===== config.mk =====
export PLATFORM = asap7
export DESIGN_NAME = writeback_arbiter_flat
export DESIGN_NICKNAME = d
export VERILOG_FILES = /design/src/rtl/writeback_arbiter_pkg.sv /design/src/rtl/writeback_arbiter_if.sv /design/src/rtl/writeback_arbiter_fifo.sv /design/src/rtl/writeback_arbiter.sv /design/src/flat_wrapper.sv
export SDC_FILE = /design/constraint.sdc
export NUM_CORES = 1
export LEC_CHECK = 0
export BUFFER_PORTS_ARGS = -buffer_cell BUFx2_ASAP7_75t_R
export CAP_MARGIN = 20
export CORE_MARGIN = 1
export CORE_UTILIZATION = 45
export CORNER = TC
export CTS_CLUSTER_SIZE = 8
export DETAILED_ROUTE_END_ITERATION = 10
export MAX_ROUTING_LAYER = M5
export PLACE_DENSITY = 0.69
export SLEW_MARGIN = 20
export SYNTH_ARGS = -nofsm -noshare
export SYNTH_HDL_FRONTEND = slang
export SYNTH_SLANG_ARGS = --single-unit

===== constraint.sdc =====
# times in ps, capacitances in fF
create_clock -name clk -period 460 [get_ports clk]
set_clock_uncertainty 5 [all_clocks]
set_input_delay 46 -clock clk [delete_from_list [all_inputs] [get_ports clk]]
set_output_delay 46 -clock clk [all_outputs]
set_load 2 [all_outputs]

===== src/rtl/writeback_arbiter_pkg.sv =====
`default_nettype none
// ============================================================================
// Module  : wb_pkg
// Brief   : Shared constants and the buffer entry type for writeback_arbiter.
// Revision: 1.0 - initial release
// ============================================================================
package wb_pkg;

  localparam int WB_DEPTH = 4;

  typedef struct packed {
    logic        live;
    logic [4:0]  waddr;
    logic [31:0] wdata;
  } wb_entry_t;

endpackage
`default_nettype wire


===== src/rtl/writeback_arbiter_if.sv =====
`default_nettype none
// ============================================================================
// Module  : writeback_arbiter_if
// Brief   : Result ports A/B and register-file write bus of writeback_arbiter.
// Revision: 1.0 - initial release
// ============================================================================
interface writeback_arbiter_if
  import wb_pkg::*;
#(
  parameter int DEPTH = WB_DEPTH
) ();

  logic                     a_valid;
  logic [4:0]               a_waddr;
  logic [31:0]              a_wdata;
  logic                     b_valid;
  logic                     b_ready;
  logic [4:0]               b_waddr;
  logic [31:0]              b_wdata;
  logic                     wen;
  logic [4:0]               waddr;
  logic [31:0]              wdata;
  logic [31:0]              busy;
  logic [$clog2(DEPTH):0]   count;

  modport master (
    output a_valid, a_waddr, a_wdata, b_valid, b_waddr, b_wdata,
    input  b_ready, wen, waddr, wdata, busy, count
  );

  modport slave (
    input  a_valid, a_waddr, a_wdata, b_valid, b_waddr, b_wdata,
    output b_ready, wen, waddr, wdata, busy, count
  );

endinterface
`default_nettype wire


===== src/rtl/writeback_arbiter_fifo.sv =====
`default_nettype none
// ============================================================================
// Module  : wb_fifo
// Brief   : Circular result buffer with per-address squash and busy scoreboard.
// Revision: 1.0 - initial release
// ============================================================================
module wb_fifo
  import wb_pkg::*;
#(
  parameter int DEPTH = WB_DEPTH
) (
  input  logic                     clk,
  input  logic                     rst,
  input  logic                     enq_i,
  input  wb_entry_t                enq_entry_i,
  input  logic                     deq_i,
  input  logic                     squash_i,
  input  logic [4:0]               squash_addr_i,
  output wb_entry_t                head_o,
  output logic [$clog2(DEPTH):0]   count_o,
  output logic [31:0]              busy_o
);

  localparam int PW = $clog2(DEPTH);
  localparam int CW = PW + 1;

  wb_entry_t       entries_q [DEPTH];
  logic [PW-1:0]   head_q;
  logic [PW-1:0]   tail_q;
  logic [CW-1:0]   count_q;
  logic [CW-1:0]   count_d;

  assign count_d = count_q + CW'(enq_i) - CW'(deq_i);

  // Unoccupied slots always hold live=0, so the squash and busy scans need no occupancy mask.
  always_ff @(posedge clk) begin
    if (rst) begin
      for (int i = 0; i < DEPTH; i++) begin
        entries_q[i] <= '0;
      end
      head_q  <= '0;
      tail_q  <= '0;
      count_q <= '0;
    end else begin
      for (int i = 0; i < DEPTH; i++) begin
        if (squash_i && entries_q[i].live && (entries_q[i].waddr == squash_addr_i)) begin
          entries_q[i].live <= 1'b0;
        end
      end
      if (deq_i) begin
        entries_q[head_q].live <= 1'b0;
        head_q                 <= head_q + PW'(1);
      end
      if (enq_i) begin
        entries_q[tail_q] <= enq_entry_i;
        tail_q            <= tail_q + PW'(1);
      end
      count_q <= count_d;
    end
  end

  always_comb begin
    busy_o = '0;
    for (int i = 0; i < DEPTH; i++) begin
      if (entries_q[i].live) begin
        busy_o[entries_q[i].waddr] = 1'b1;
      end
    end
    busy_o[0] = 1'b0;
  end

  assign head_o  = entries_q[head_q];
  assign count_o = count_q;

endmodule
`default_nettype wire


===== src/rtl/writeback_arbiter.sv =====
`default_nettype none
// ============================================================================
// Module  : writeback_arbiter
// Brief   : Merges single-cycle (A) and buffered long-latency (B) writebacks.
// Revision: 1.0 - initial release
// ============================================================================
module writeback_arbiter
  import wb_pkg::*;
#(
  parameter int DEPTH = WB_DEPTH
) (
  input  logic               clk,
  input  logic               rst,
  writeback_arbiter_if.slave bus
);

  localparam int CW = $clog2(DEPTH) + 1;

  logic            w_a_claim;
  logic            w_b_fire;
  logic            w_enq;
  logic            w_has_head;
  logic            w_deq;
  logic            w_deq_write;
  wb_entry_t       w_enq_entry;
  wb_entry_t       w_head;
  logic [CW-1:0]   w_count;
  logic [31:0]     w_busy;

  logic            wen_q,   wen_d;
  logic [4:0]      waddr_q, waddr_d;
  logic [31:0]     wdata_q, wdata_d;

  assign w_a_claim = bus.a_valid && (bus.a_waddr != 5'd0);
  assign bus.b_ready = !rst && (w_count < CW'(DEPTH));
  assign w_b_fire  = bus.b_valid && bus.b_ready;
  assign w_enq     = w_b_fire && (bus.b_waddr != 5'd0);

  // A same-cycle A write to the same register is younger, so the B entry is born dead.
  assign w_enq_entry.live  = !(w_a_claim && (bus.a_waddr == bus.b_waddr));
  assign w_enq_entry.waddr = bus.b_waddr;
  assign w_enq_entry.wdata = bus.b_wdata;

  assign w_has_head  = (w_count != '0);
  assign w_deq       = w_has_head && (!w_head.live || !w_a_claim);
  assign w_deq_write = w_deq && w_head.live;

  wb_fifo #(
    .DEPTH (DEPTH)
  ) u_fifo (
    .clk           (clk),
    .rst           (rst),
    .enq_i         (w_enq),
    .enq_entry_i   (w_enq_entry),
    .deq_i         (w_deq),
    .squash_i      (w_a_claim),
    .squash_addr_i (bus.a_waddr),
    .head_o        (w_head),
    .count_o       (w_count),
    .busy_o        (w_busy)
  );

  always_comb begin
    wen_d   = 1'b0;
    waddr_d = '0;
    wdata_d = '0;
    if (w_a_claim) begin
      wen_d   = 1'b1;
      waddr_d = bus.a_waddr;
      wdata_d = bus.a_wdata;
    end else if (w_deq_write) begin
      wen_d   = 1'b1;
      waddr_d = w_head.waddr;
      wdata_d = w_head.wdata;
    end
  end

  always_ff @(posedge clk) begin
    if (rst) begin
      wen_q   <= 1'b0;
      waddr_q <= '0;
      wdata_q <= '0;
    end else begin
      wen_q   <= wen_d;
      waddr_q <= waddr_d;
      wdata_q <= wdata_d;
    end
  end

  assign bus.wen   = wen_q;
  assign bus.waddr = waddr_q;
  assign bus.wdata = wdata_q;
  assign bus.busy  = w_busy;
  assign bus.count = w_count;

endmodule
`default_nettype wire

===== src/flat_wrapper.sv =====
// flat-port wrapper written by rule: the top's interface ports become plain ports
module writeback_arbiter_flat import wb_pkg::*;
#(
  parameter int DEPTH = WB_DEPTH
)
  (clk, rst, bus_a_valid, bus_a_waddr, bus_a_wdata, bus_b_valid, bus_b_waddr, bus_b_wdata, bus_b_ready, bus_wen, bus_waddr, bus_wdata, bus_busy, bus_count);
  writeback_arbiter_if #(.DEPTH(DEPTH)) bus_i ();
  input  logic clk;
  input  logic rst;
  input wire logic [$bits(bus_i.a_valid)-1:0] bus_a_valid;
  input wire logic [$bits(bus_i.a_waddr)-1:0] bus_a_waddr;
  input wire logic [$bits(bus_i.a_wdata)-1:0] bus_a_wdata;
  input wire logic [$bits(bus_i.b_valid)-1:0] bus_b_valid;
  input wire logic [$bits(bus_i.b_waddr)-1:0] bus_b_waddr;
  input wire logic [$bits(bus_i.b_wdata)-1:0] bus_b_wdata;
  output wire logic [$bits(bus_i.b_ready)-1:0] bus_b_ready;
  output wire logic [$bits(bus_i.wen)-1:0] bus_wen;
  output wire logic [$bits(bus_i.waddr)-1:0] bus_waddr;
  output wire logic [$bits(bus_i.wdata)-1:0] bus_wdata;
  output wire logic [$bits(bus_i.busy)-1:0] bus_busy;
  output wire logic [$bits(bus_i.count)-1:0] bus_count;
  assign bus_i.a_valid = bus_a_valid;
  assign bus_i.a_waddr = bus_a_waddr;
  assign bus_i.a_wdata = bus_a_wdata;
  assign bus_i.b_valid = bus_b_valid;
  assign bus_i.b_waddr = bus_b_waddr;
  assign bus_i.b_wdata = bus_b_wdata;
  assign bus_b_ready = bus_i.b_ready;
  assign bus_wen = bus_i.wen;
  assign bus_waddr = bus_i.waddr;
  assign bus_wdata = bus_i.wdata;
  assign bus_busy = bus_i.busy;
  assign bus_count = bus_i.count;
  writeback_arbiter #(.DEPTH(DEPTH)) u_core (.clk(clk), .rst(rst), .bus(bus_i));
endmodule

==> results of run 1 <==
-- stage by stage --
stage               area, um2  setup slack (ps)
finish                  177.8             69.58
global route            177.8             62.38
CTS                     177.6             89.14
detailed placement      161.0             106.8
global placement        161.0             109.4
floorplan               152.5             125.8
-- layout make-up --
cell class / instances / area (um2)
clock buffer: 25 / 5.628
clock inverter: 7 / 0.9623
fill: 1759 / 154.4
inverter: 148 / 6.517
multi-input combinational: 757 / 79.39
sequential: 199 / 58.06
tap: 134 / 3.907
tie: 1 / 0.04374
timing repair buffer: 307 / 23.26
-- report_power, final --
group,switching [mW],internal (mW)
registers,0.0461,0.600
clock network,0.199,0.267
logic,0.265,0.230
-- cells by family after synthesis --
family / Yosys count / synth area share, %
AOI/OAI and AO/OA: 486 / 34.90
and+or+nand+nor: 248 / 14.74
buffers and inverters: 246 / 9.849
DFF: 199 / 38.06
xor gates and xnor gates: 21 / 2.209
adders and majority gates: 2 / 0.2199
other: 1 / 0.02869
-- cell usage in the layout (no fill, tap or decap), types with 4 or more instances in the layout --
master and count:
OR3x1 8, AO221x1 32, BUFx3 10, DFFHQNx1 198, BUFx2 289, OAI22x1 6
OR4x1 8, OAI21x1 65, AO22x1 32, OA211x2 41, OA21x2 108, BUFx6f 6
XNOR2x2 11, NOR2x1 73, AO21x1 159, AND3x1 97, AO32x1 8, BUFx24 4
XOR2x2 10, AND2x2 9, INVx1 146, BUFx10 19, NAND2x1 41, AOI22x1 32
-- worst max-delay path, delay by kind of cell (launching register included) --
| kind | cells | cell delay [ps] |
|---|---|---|
| AND/OR/NAND/NOR | 1 | 14 |
| flip-flops | 1 | 117 |
| AO/OA/AOI/OAI | 3 | 113 |
| buffers and inverters | 1 | 66 |
-- sequential cells by signal (all words and copies together) (netlist names), named ones only --
name,cells
u_core.bus.wen,1
u_core.u_fifo.head_q,2
u_core.u_fifo.count_o,3
u_core.bus.waddr,5
u_core.u_fifo.entries_q,152
u_core.bus.wdata,32
u_core.u_fifo.tail_q,2
-- worst paths after layout --
path | start | end | slack, ps | depth (start not counted)
hold / removal | bus_a_wdata[30] | u_core.bus.wdata[30]$_SDFF_PP0_ | 6 | 5
setup reg to reg | flop | u_core.bus.wdata[9]$_SDFF_PP0_ | 70 | 5
hold reg to reg | u_core.u_fifo.entries_q[2][31]$_SDFFCE_PN0P_ | u_core.u_fifo.entries_q[2][31]$_SDFFCE_PN0P_ | 64 | 2
setup / recovery | flop | u_core.bus.wdata[9]$_SDFF_PP0_ | 70 | 5
-- cells in the mapped netlist, types with 3 or more instances --
library cell | instances | area [um2]
BUFx6f | 10 | 1.458
AOI22x1 | 32 | 4.666
AO32x1 | 8 | 0.9331
NOR2x1 | 73 | 6.386
BUFx4f | 3 | 0.3499
INVx1 | 147 | 6.430
AO21x1 | 159 | 13.91
DFFHQNx1 | 199 | 58.03
OR3x1 | 8 | 0.6998
OR4x1 | 8 | 0.8165
BUFx2 | 73 | 5.322
XNOR2x2 | 11 | 1.764
OAI22x1 | 6 | 0.8748
OA21x2 | 108 | 11.02
AO221x1 | 32 | 4.666
NAND2x1 | 41 | 3.587
AND3x1 | 97 | 8.486
AND2x2 | 9 | 0.7873
AND4x1 | 3 | 0.3062
OA211x2 | 41 | 4.782
XOR2x2 | 10 | 1.604
BUFx3 | 10 | 0.8748
OAI21x1 | 65 | 7.582
AO22x1 | 32 | 4.199
-- layer usage --
| layer | vias to the layer above | global-route usage, % |
|---|---|---|
| M1 | 4647 | - |
| M2 | 6377 | 24.83 |
| M3 | 730 | 20.14 |
| M4 | 121 | 2.310 |
| M5 | 0 | 2.400 |
| M6 | 0 | - |
| M7 | - | - |
==> impl_results.md, run 1 <==
* Status: complete, no violations
* Minimum clock period at about 390 ps
* Overall Global Routing Usage at between 10% and 20%
* Gp weighted congestion at 0.6342
* DIE HEIGHT at 20.41 um
* Max_cap viols at 0
* Period utilization at 84.87%
* Final setup violation count at 0
* Post-Syn Area at ~150 um2
* H-tree depth at 4
* Yosys reg bits at around 200
* Share of cells above drive strength 1 at 36.77%
* Top sig layer: M5
* YS warnings at 1
* CP arrival at between 400 and 500 ps
* Buffers from clock root to sink, at most at 2
* Asr flop ratio synth at 0%
* Via count at 11880
* Least-Margin Pin Slew at approximately 220 ps
* Die width at 20.41 um
* Placed insts at ~1400
* Area Overhead vs Synth at 16.58%
* Die ar. at between 400 and 500 um2
* Final ANT Viol Nets at 0
* Clock Tree Root: BUFx4
* Avg Cell Area, Syn at 0.1267 um2
* Worst min-delay path category: in2reg
* RSZ-0062 raised after global routing: false
* CTS tree: built
* CP max stage cell: DFFHQNx3
* Io pins at about 150
* Iter 0 DRT Violations at approximately 260
* Max Fanout on Critical Path at 120
* Wirelength per Cell at roughly 2.2 um
* Num CTS Buffers at 17
* Post-DP HPWL at 2.294 mm
* # resized after CTS at 0
* Nets at about 1500
* Power, Total at 1.608 mW
* Number of global-route vias before repair at between 10000 and 15000
* DR vias/cell at about 7.5
* FP Rows at between 60 and 70
* DRC viols at 0
* Peak VDD IR at 3.521 mV
* Slew HR at 31.52%
* Setup tns final at 0 ps
* Port Buffer Count at 150
* Core Box Area at about 330 um2
* Post-CTS Setup Bufs at 0
* Crit Path Class: reg2reg
* Pins Over Slew Limit at 0
* Final Hold Fails at 0
* Largest stage delay, worst path at ~120 ps
* Grt ovf at 0
* Critical Path RT at 530 ps
* CP startpoint kind: flop
* Count of hold-fix buffers inserted at cts at between 100 and 150
* CP cell instances: BUFx10, OA211x2, AO21x1, AOI22x1, NOR2x1
* Distinct cells, synth at 38
* Syn nets at 1282
* M2 Routed Length at around 1.4 mm
* Clock transition at path regs at 20 ps
* LEAKAGE at approximately 170 nW
* Hold_ws at ~6 ps
* Worst-Skew Late Latency at just under 90 ps
* M4 WL post-DR at between 300 and 400 um
* Crit path capture type: flop
* Initial Utilization at a little under half
* Routed wl M3 at ~1.6 mm
* Final WL at between 3 and 4 mm
* # diodes at 0
* Clk sinks at ~200
* Fin util at a little over half
* Sequential fraction of the synthesis area at a little under two fifths
* Ys flop type: DFFHQNx1
* Detailed-router iteration count before antenna repair at 4
* First-pass GRT wire length at about 5.5 mm
* Largest net degree at the start of global routing at roughly 120
* Non-filler cells, final at between 1500 and 2000
* Pwr Density at 9045 nW/um2
* Max Fclk at ~2600 MHz
* Cells after Synth at between 1000 and 1500
Note: power is estimated with default switching activity, not from simulation.
==> run 2: changes to the inputs <==
- ABC_AREA: default -> 1
- clock period: 460 -> 400 ps (I/O delays scaled with it)
==> run 2 against run 1 <==
  * Total power up 12%
  * Area after synthesis rose by 1.4%
  * Die area up 1.2%
  * Combinational power increased by 29%
  * Design area up 3.4%
  * Critical path depth unchanged
  * Highest routed layer unchanged
  * Register-to-register slack worse by 25 ps
  * Wire length increased by 7.8%
==> impl_results.md, run 2 <==
* Status: complete, no violations
* Cell area after layout at 183.9 um2 (+3.4%)
* Num CTS Buffers at 17 (unchanged)
* Slew HR at 51.09% (+20 points)
* Clock Tree Root: BUFx4
* Yosys reg bits at 199 (unchanged)
* Setup tns final at 0 ps (unchanged)
* YS warnings at 1 (unchanged)
* LEAKAGE at 158.5 nW (-5.2%)
* H-tree depth at 4 (unchanged)
* DIE HEIGHT at 20.53 um (+0.62%)
* Max Fclk at between 2000 and 3000 MHz
* Core Box Area at 339.1 um2 (+2.1%)
* Minimum clock period at slightly below 400 ps
* Power, Total at 1.807 mW (+12%)
* Share of the synthesized area in the top cell type at 37.54% (-0.51 points)
* Syn nets at 1338 (+4.4%)
* Max reg flops at 152 (unchanged)
* Routed wl M3 at 1.886 mm (+16%)
* Period utilization at 96.52%
* Avg Cell Area, Syn at 0.1228 um2 (-3.1%)
* Final WL at 3.780 mm (+7.8%)
* CP max stage cell: DFFHQNx1
* Most common cell after layout, fill and taps aside: BUFx2
* Buffers from clock root to sink, at most at 2 (unchanged)
* FP Rows at 68 (+1.5%)
* Critical Path RT at 355 ps (-175 ps)
* Die width at 20.53 um (+0.62%)
* Non-filler cells, final at 1678 (+6.3%)
* RSZ-0062 raised after global routing: false
* Clock transition at path regs at 23 ps (+3 ps)
* Final setup violation count at 0 (unchanged)
* Largest delay share family, worst path: simple AND/OR/NAND/NOR gates
* DP Worst Slack at 56.21 ps (-50.55 ps)
* Worst min-delay path category: in2reg
* Wirelength per Cell at 2.253 um (+1.4%)
* Die ar. at 421.6 um2 (+1.2%)
* Io pins at 152 (unchanged)
* Worst-Skew Late Latency at 88 ps (about the same)
* CTS tree: built
* Cells after Synth at 1259 (+4.7%)
* Pins Over Slew Limit at 0 (unchanged)
* Post-Syn Area at 154.6 um2 (+1.4%)
* Pwr Density at 9830 nW/um2 (+8.7%)
* Placed insts at 1469 (+4.4%)
* Max Fanout on Critical Path at 8 (-93%)
* Grt ovf at 0 (unchanged)
* Distinct cells, synth at 32 (-16%)
* Area Overhead vs Synth at 18.97%
* Largest register by flop count: u_core.u_fifo.entries_q
* Via count at 12100 (+1.9%)
* Crit path capture type: output port
* DR vias/cell at 7.212 (-4.2%)
* # resized after CTS at 0 (unchanged)
* First-pass GRT wire length at 5.810 mm (+5.8%)
* Least-Margin Pin Slew at 156.5 ps (-62.61 ps)
* Nets at 1608 (+6.5%)
* Post-DP HPWL at 2.456 mm (+7.1%)
* M4 WL post-DR at 369 um (+5.4%)
* Crit Path Class: reg2out
* M2 Routed Length at 1.430 mm (+0.70%)
* Clk sinks at 199 (unchanged)
* CP startpoint kind: flop
* Initial Utilization at 45.58% (-0.32 points)
* CP arrival at 341 ps (-120 ps)
* Port Buffer Count at 150 (unchanged)
* Max_cap viols at 0 (unchanged)
* Overall Global Routing Usage at 13.89% (+0.59 points)
* Share of cells above drive strength 1 at 31.45% (-5.3 points)
* # diodes at 0 (unchanged)
* Crit path buf inv count at 2 (+1)
* Largest stage delay, worst path at 75 ps (-41 ps)
* CP cell instances: INVx1, OR3x1, NOR2x1, OR4x1, BUFx2
* DP Area at 163.9 um2 (+1.8%)
* Final Hold Fails at 0 (unchanged)
* Largest net degree at the start of global routing at 112 (-7.4%)
* Area contributors post-synth: DFFHQNx1, NAND2x1, NOR2x1, AO32x1, INVx1
* Final ANT Viol Nets at 0 (unchanged)
* Asr flop ratio synth at 0% (unchanged)
* DRC viols at 0 (unchanged)
* Most frequent cells in the layout: BUFx2, NAND2x1, DFFHQNx1
* Peak VDD IR at 5.352 mV (+52%)
* Final setup margin at 13.90 ps (-55.68 ps)
* Sequential fraction of the synthesis area at 37.54% (-0.51 points)
* Post-synth top cells: DFFHQNx1, NAND2x1, NOR2x1
* Ys flop type: DFFHQNx1
* Cell taking the most area after synthesis: DFFHQNx1
* Gp weighted congestion at 0.6375 (+0.52%)
* Detailed-router iteration count before antenna repair at 4 (unchanged)
* Number of global-route vias before repair at 11220 (+2.5%)
* Iter 0 DRT Violations at 303 (+16%)
==> run 2: changes by cell type after synthesis, moves of 40 or more <==
cell | previous run | this run
AO21x1 | 159 | 27
NOR2x1 | 73 | 179
OAI21x1 | 65 | 8
AND3x1 | 97 | 8
OA211x2 | 41 | 0
AOI21x1 | 0 | 47
AO32x1 | 8 | 91
NAND2x1 | 41 | 199
OA21x2 | 108 | 42
OR3x1 | 8 | 48
==> run 2: repair_timing <==
item / CTS / global route
hold endpoints to repair: 191 / 25
setup buffers: 0 / 0
endpoints found under the setup margin: 0 / 0
hold buffers: 155 / 20
==> run 2: worst paths after layout <==
kind / start / end / slack [ps] / depth (start not counted)
worst max-delay path: u_core.u_fifo.entries_q[3][32]$_SDFFCE_PN0P_ / bus_busy[2] / 14 / 5
worst min-delay path: bus_a_wdata[25] / u_core.bus.wdata[25]$_SDFF_PP0_ / 3 / 5
worst max register to register: flop / u_core.bus.wdata[18]$_SDFF_PP0_ / 44 / 8
worst min register to register: u_core.u_fifo.entries_q[1][28]$_SDFFCE_PN0P_ / u_core.u_fifo.entries_q[1][28]$_SDFFCE_PN0P_ / 48 / 1
==> run 2: power breakdown <==
part / leakage, nW / internal (mW) / switching, mW / total, mW
Combinational: 107 / 0.283 / 0.355 / 0.638
Sequential: 44.2 / 0.660 / 0.0395 / 0.699
Clock: 7.75 / 0.214 / 0.256 / 0.470
==> run 2: per-layer routing <==
layer / vias to the layer above / part of all wire [%] / track usage (%)
M1: 4719 / - / -
M2: 6500 / 38 / 24.84
M3: 756 / 50 / 22.26
M4: 127 / 9.8 / 2.486
M5: 0 / 2.5 / 2.116
M6: 0 / 0 / -
M7: - / 0 / -
==> run 2: metrics by stage <==
stage	hold WS, ps	util [%]
global placement	48.07	48.34
finish	2.664	54.23
detailed placement	48.53	48.34
floorplan	43.20	-
global route	0.1267	54.23
CTS	0.07119	53.54
==> run 2: tightest hold or removal path: cells and delay by family <==
kind                   cells  cell delay [ps]
buffers and inverters      3               50
AND/OR/NAND/NOR            1               12
AO/OA/AOI/OAI              1               11
==> run 2: area by class of cell <==
cell class	instances	area, um2
fill	1831	155.2
multi-input combinational	794	81.23
sequential	199	58.04
timing repair buffer	350	26.87
inverter	166	7.392
tap	136	3.966
clock buffer	18	3.572
clock inverter	14	2.770
tie	1	0.04374
==> run 2: cells by family (layout without fill, tap and decap cells) <==
kind of cell / Yosys count / in the layout / synth area share (%)
AO/OA/AOI/OAI: 282 / 282 / 21.48
other: 1 / 1 / 0.02830
buffers and inverters: 265 / 548 / 9.876
flip-flops: 199 / 199 / 37.54
XOR/XNOR: 24 / 24 / 2.490
AND/OR/NAND/NOR: 487 / 487 / 28.45
adder cells (fa/ha/maj): 1 / 1 / 0.1321
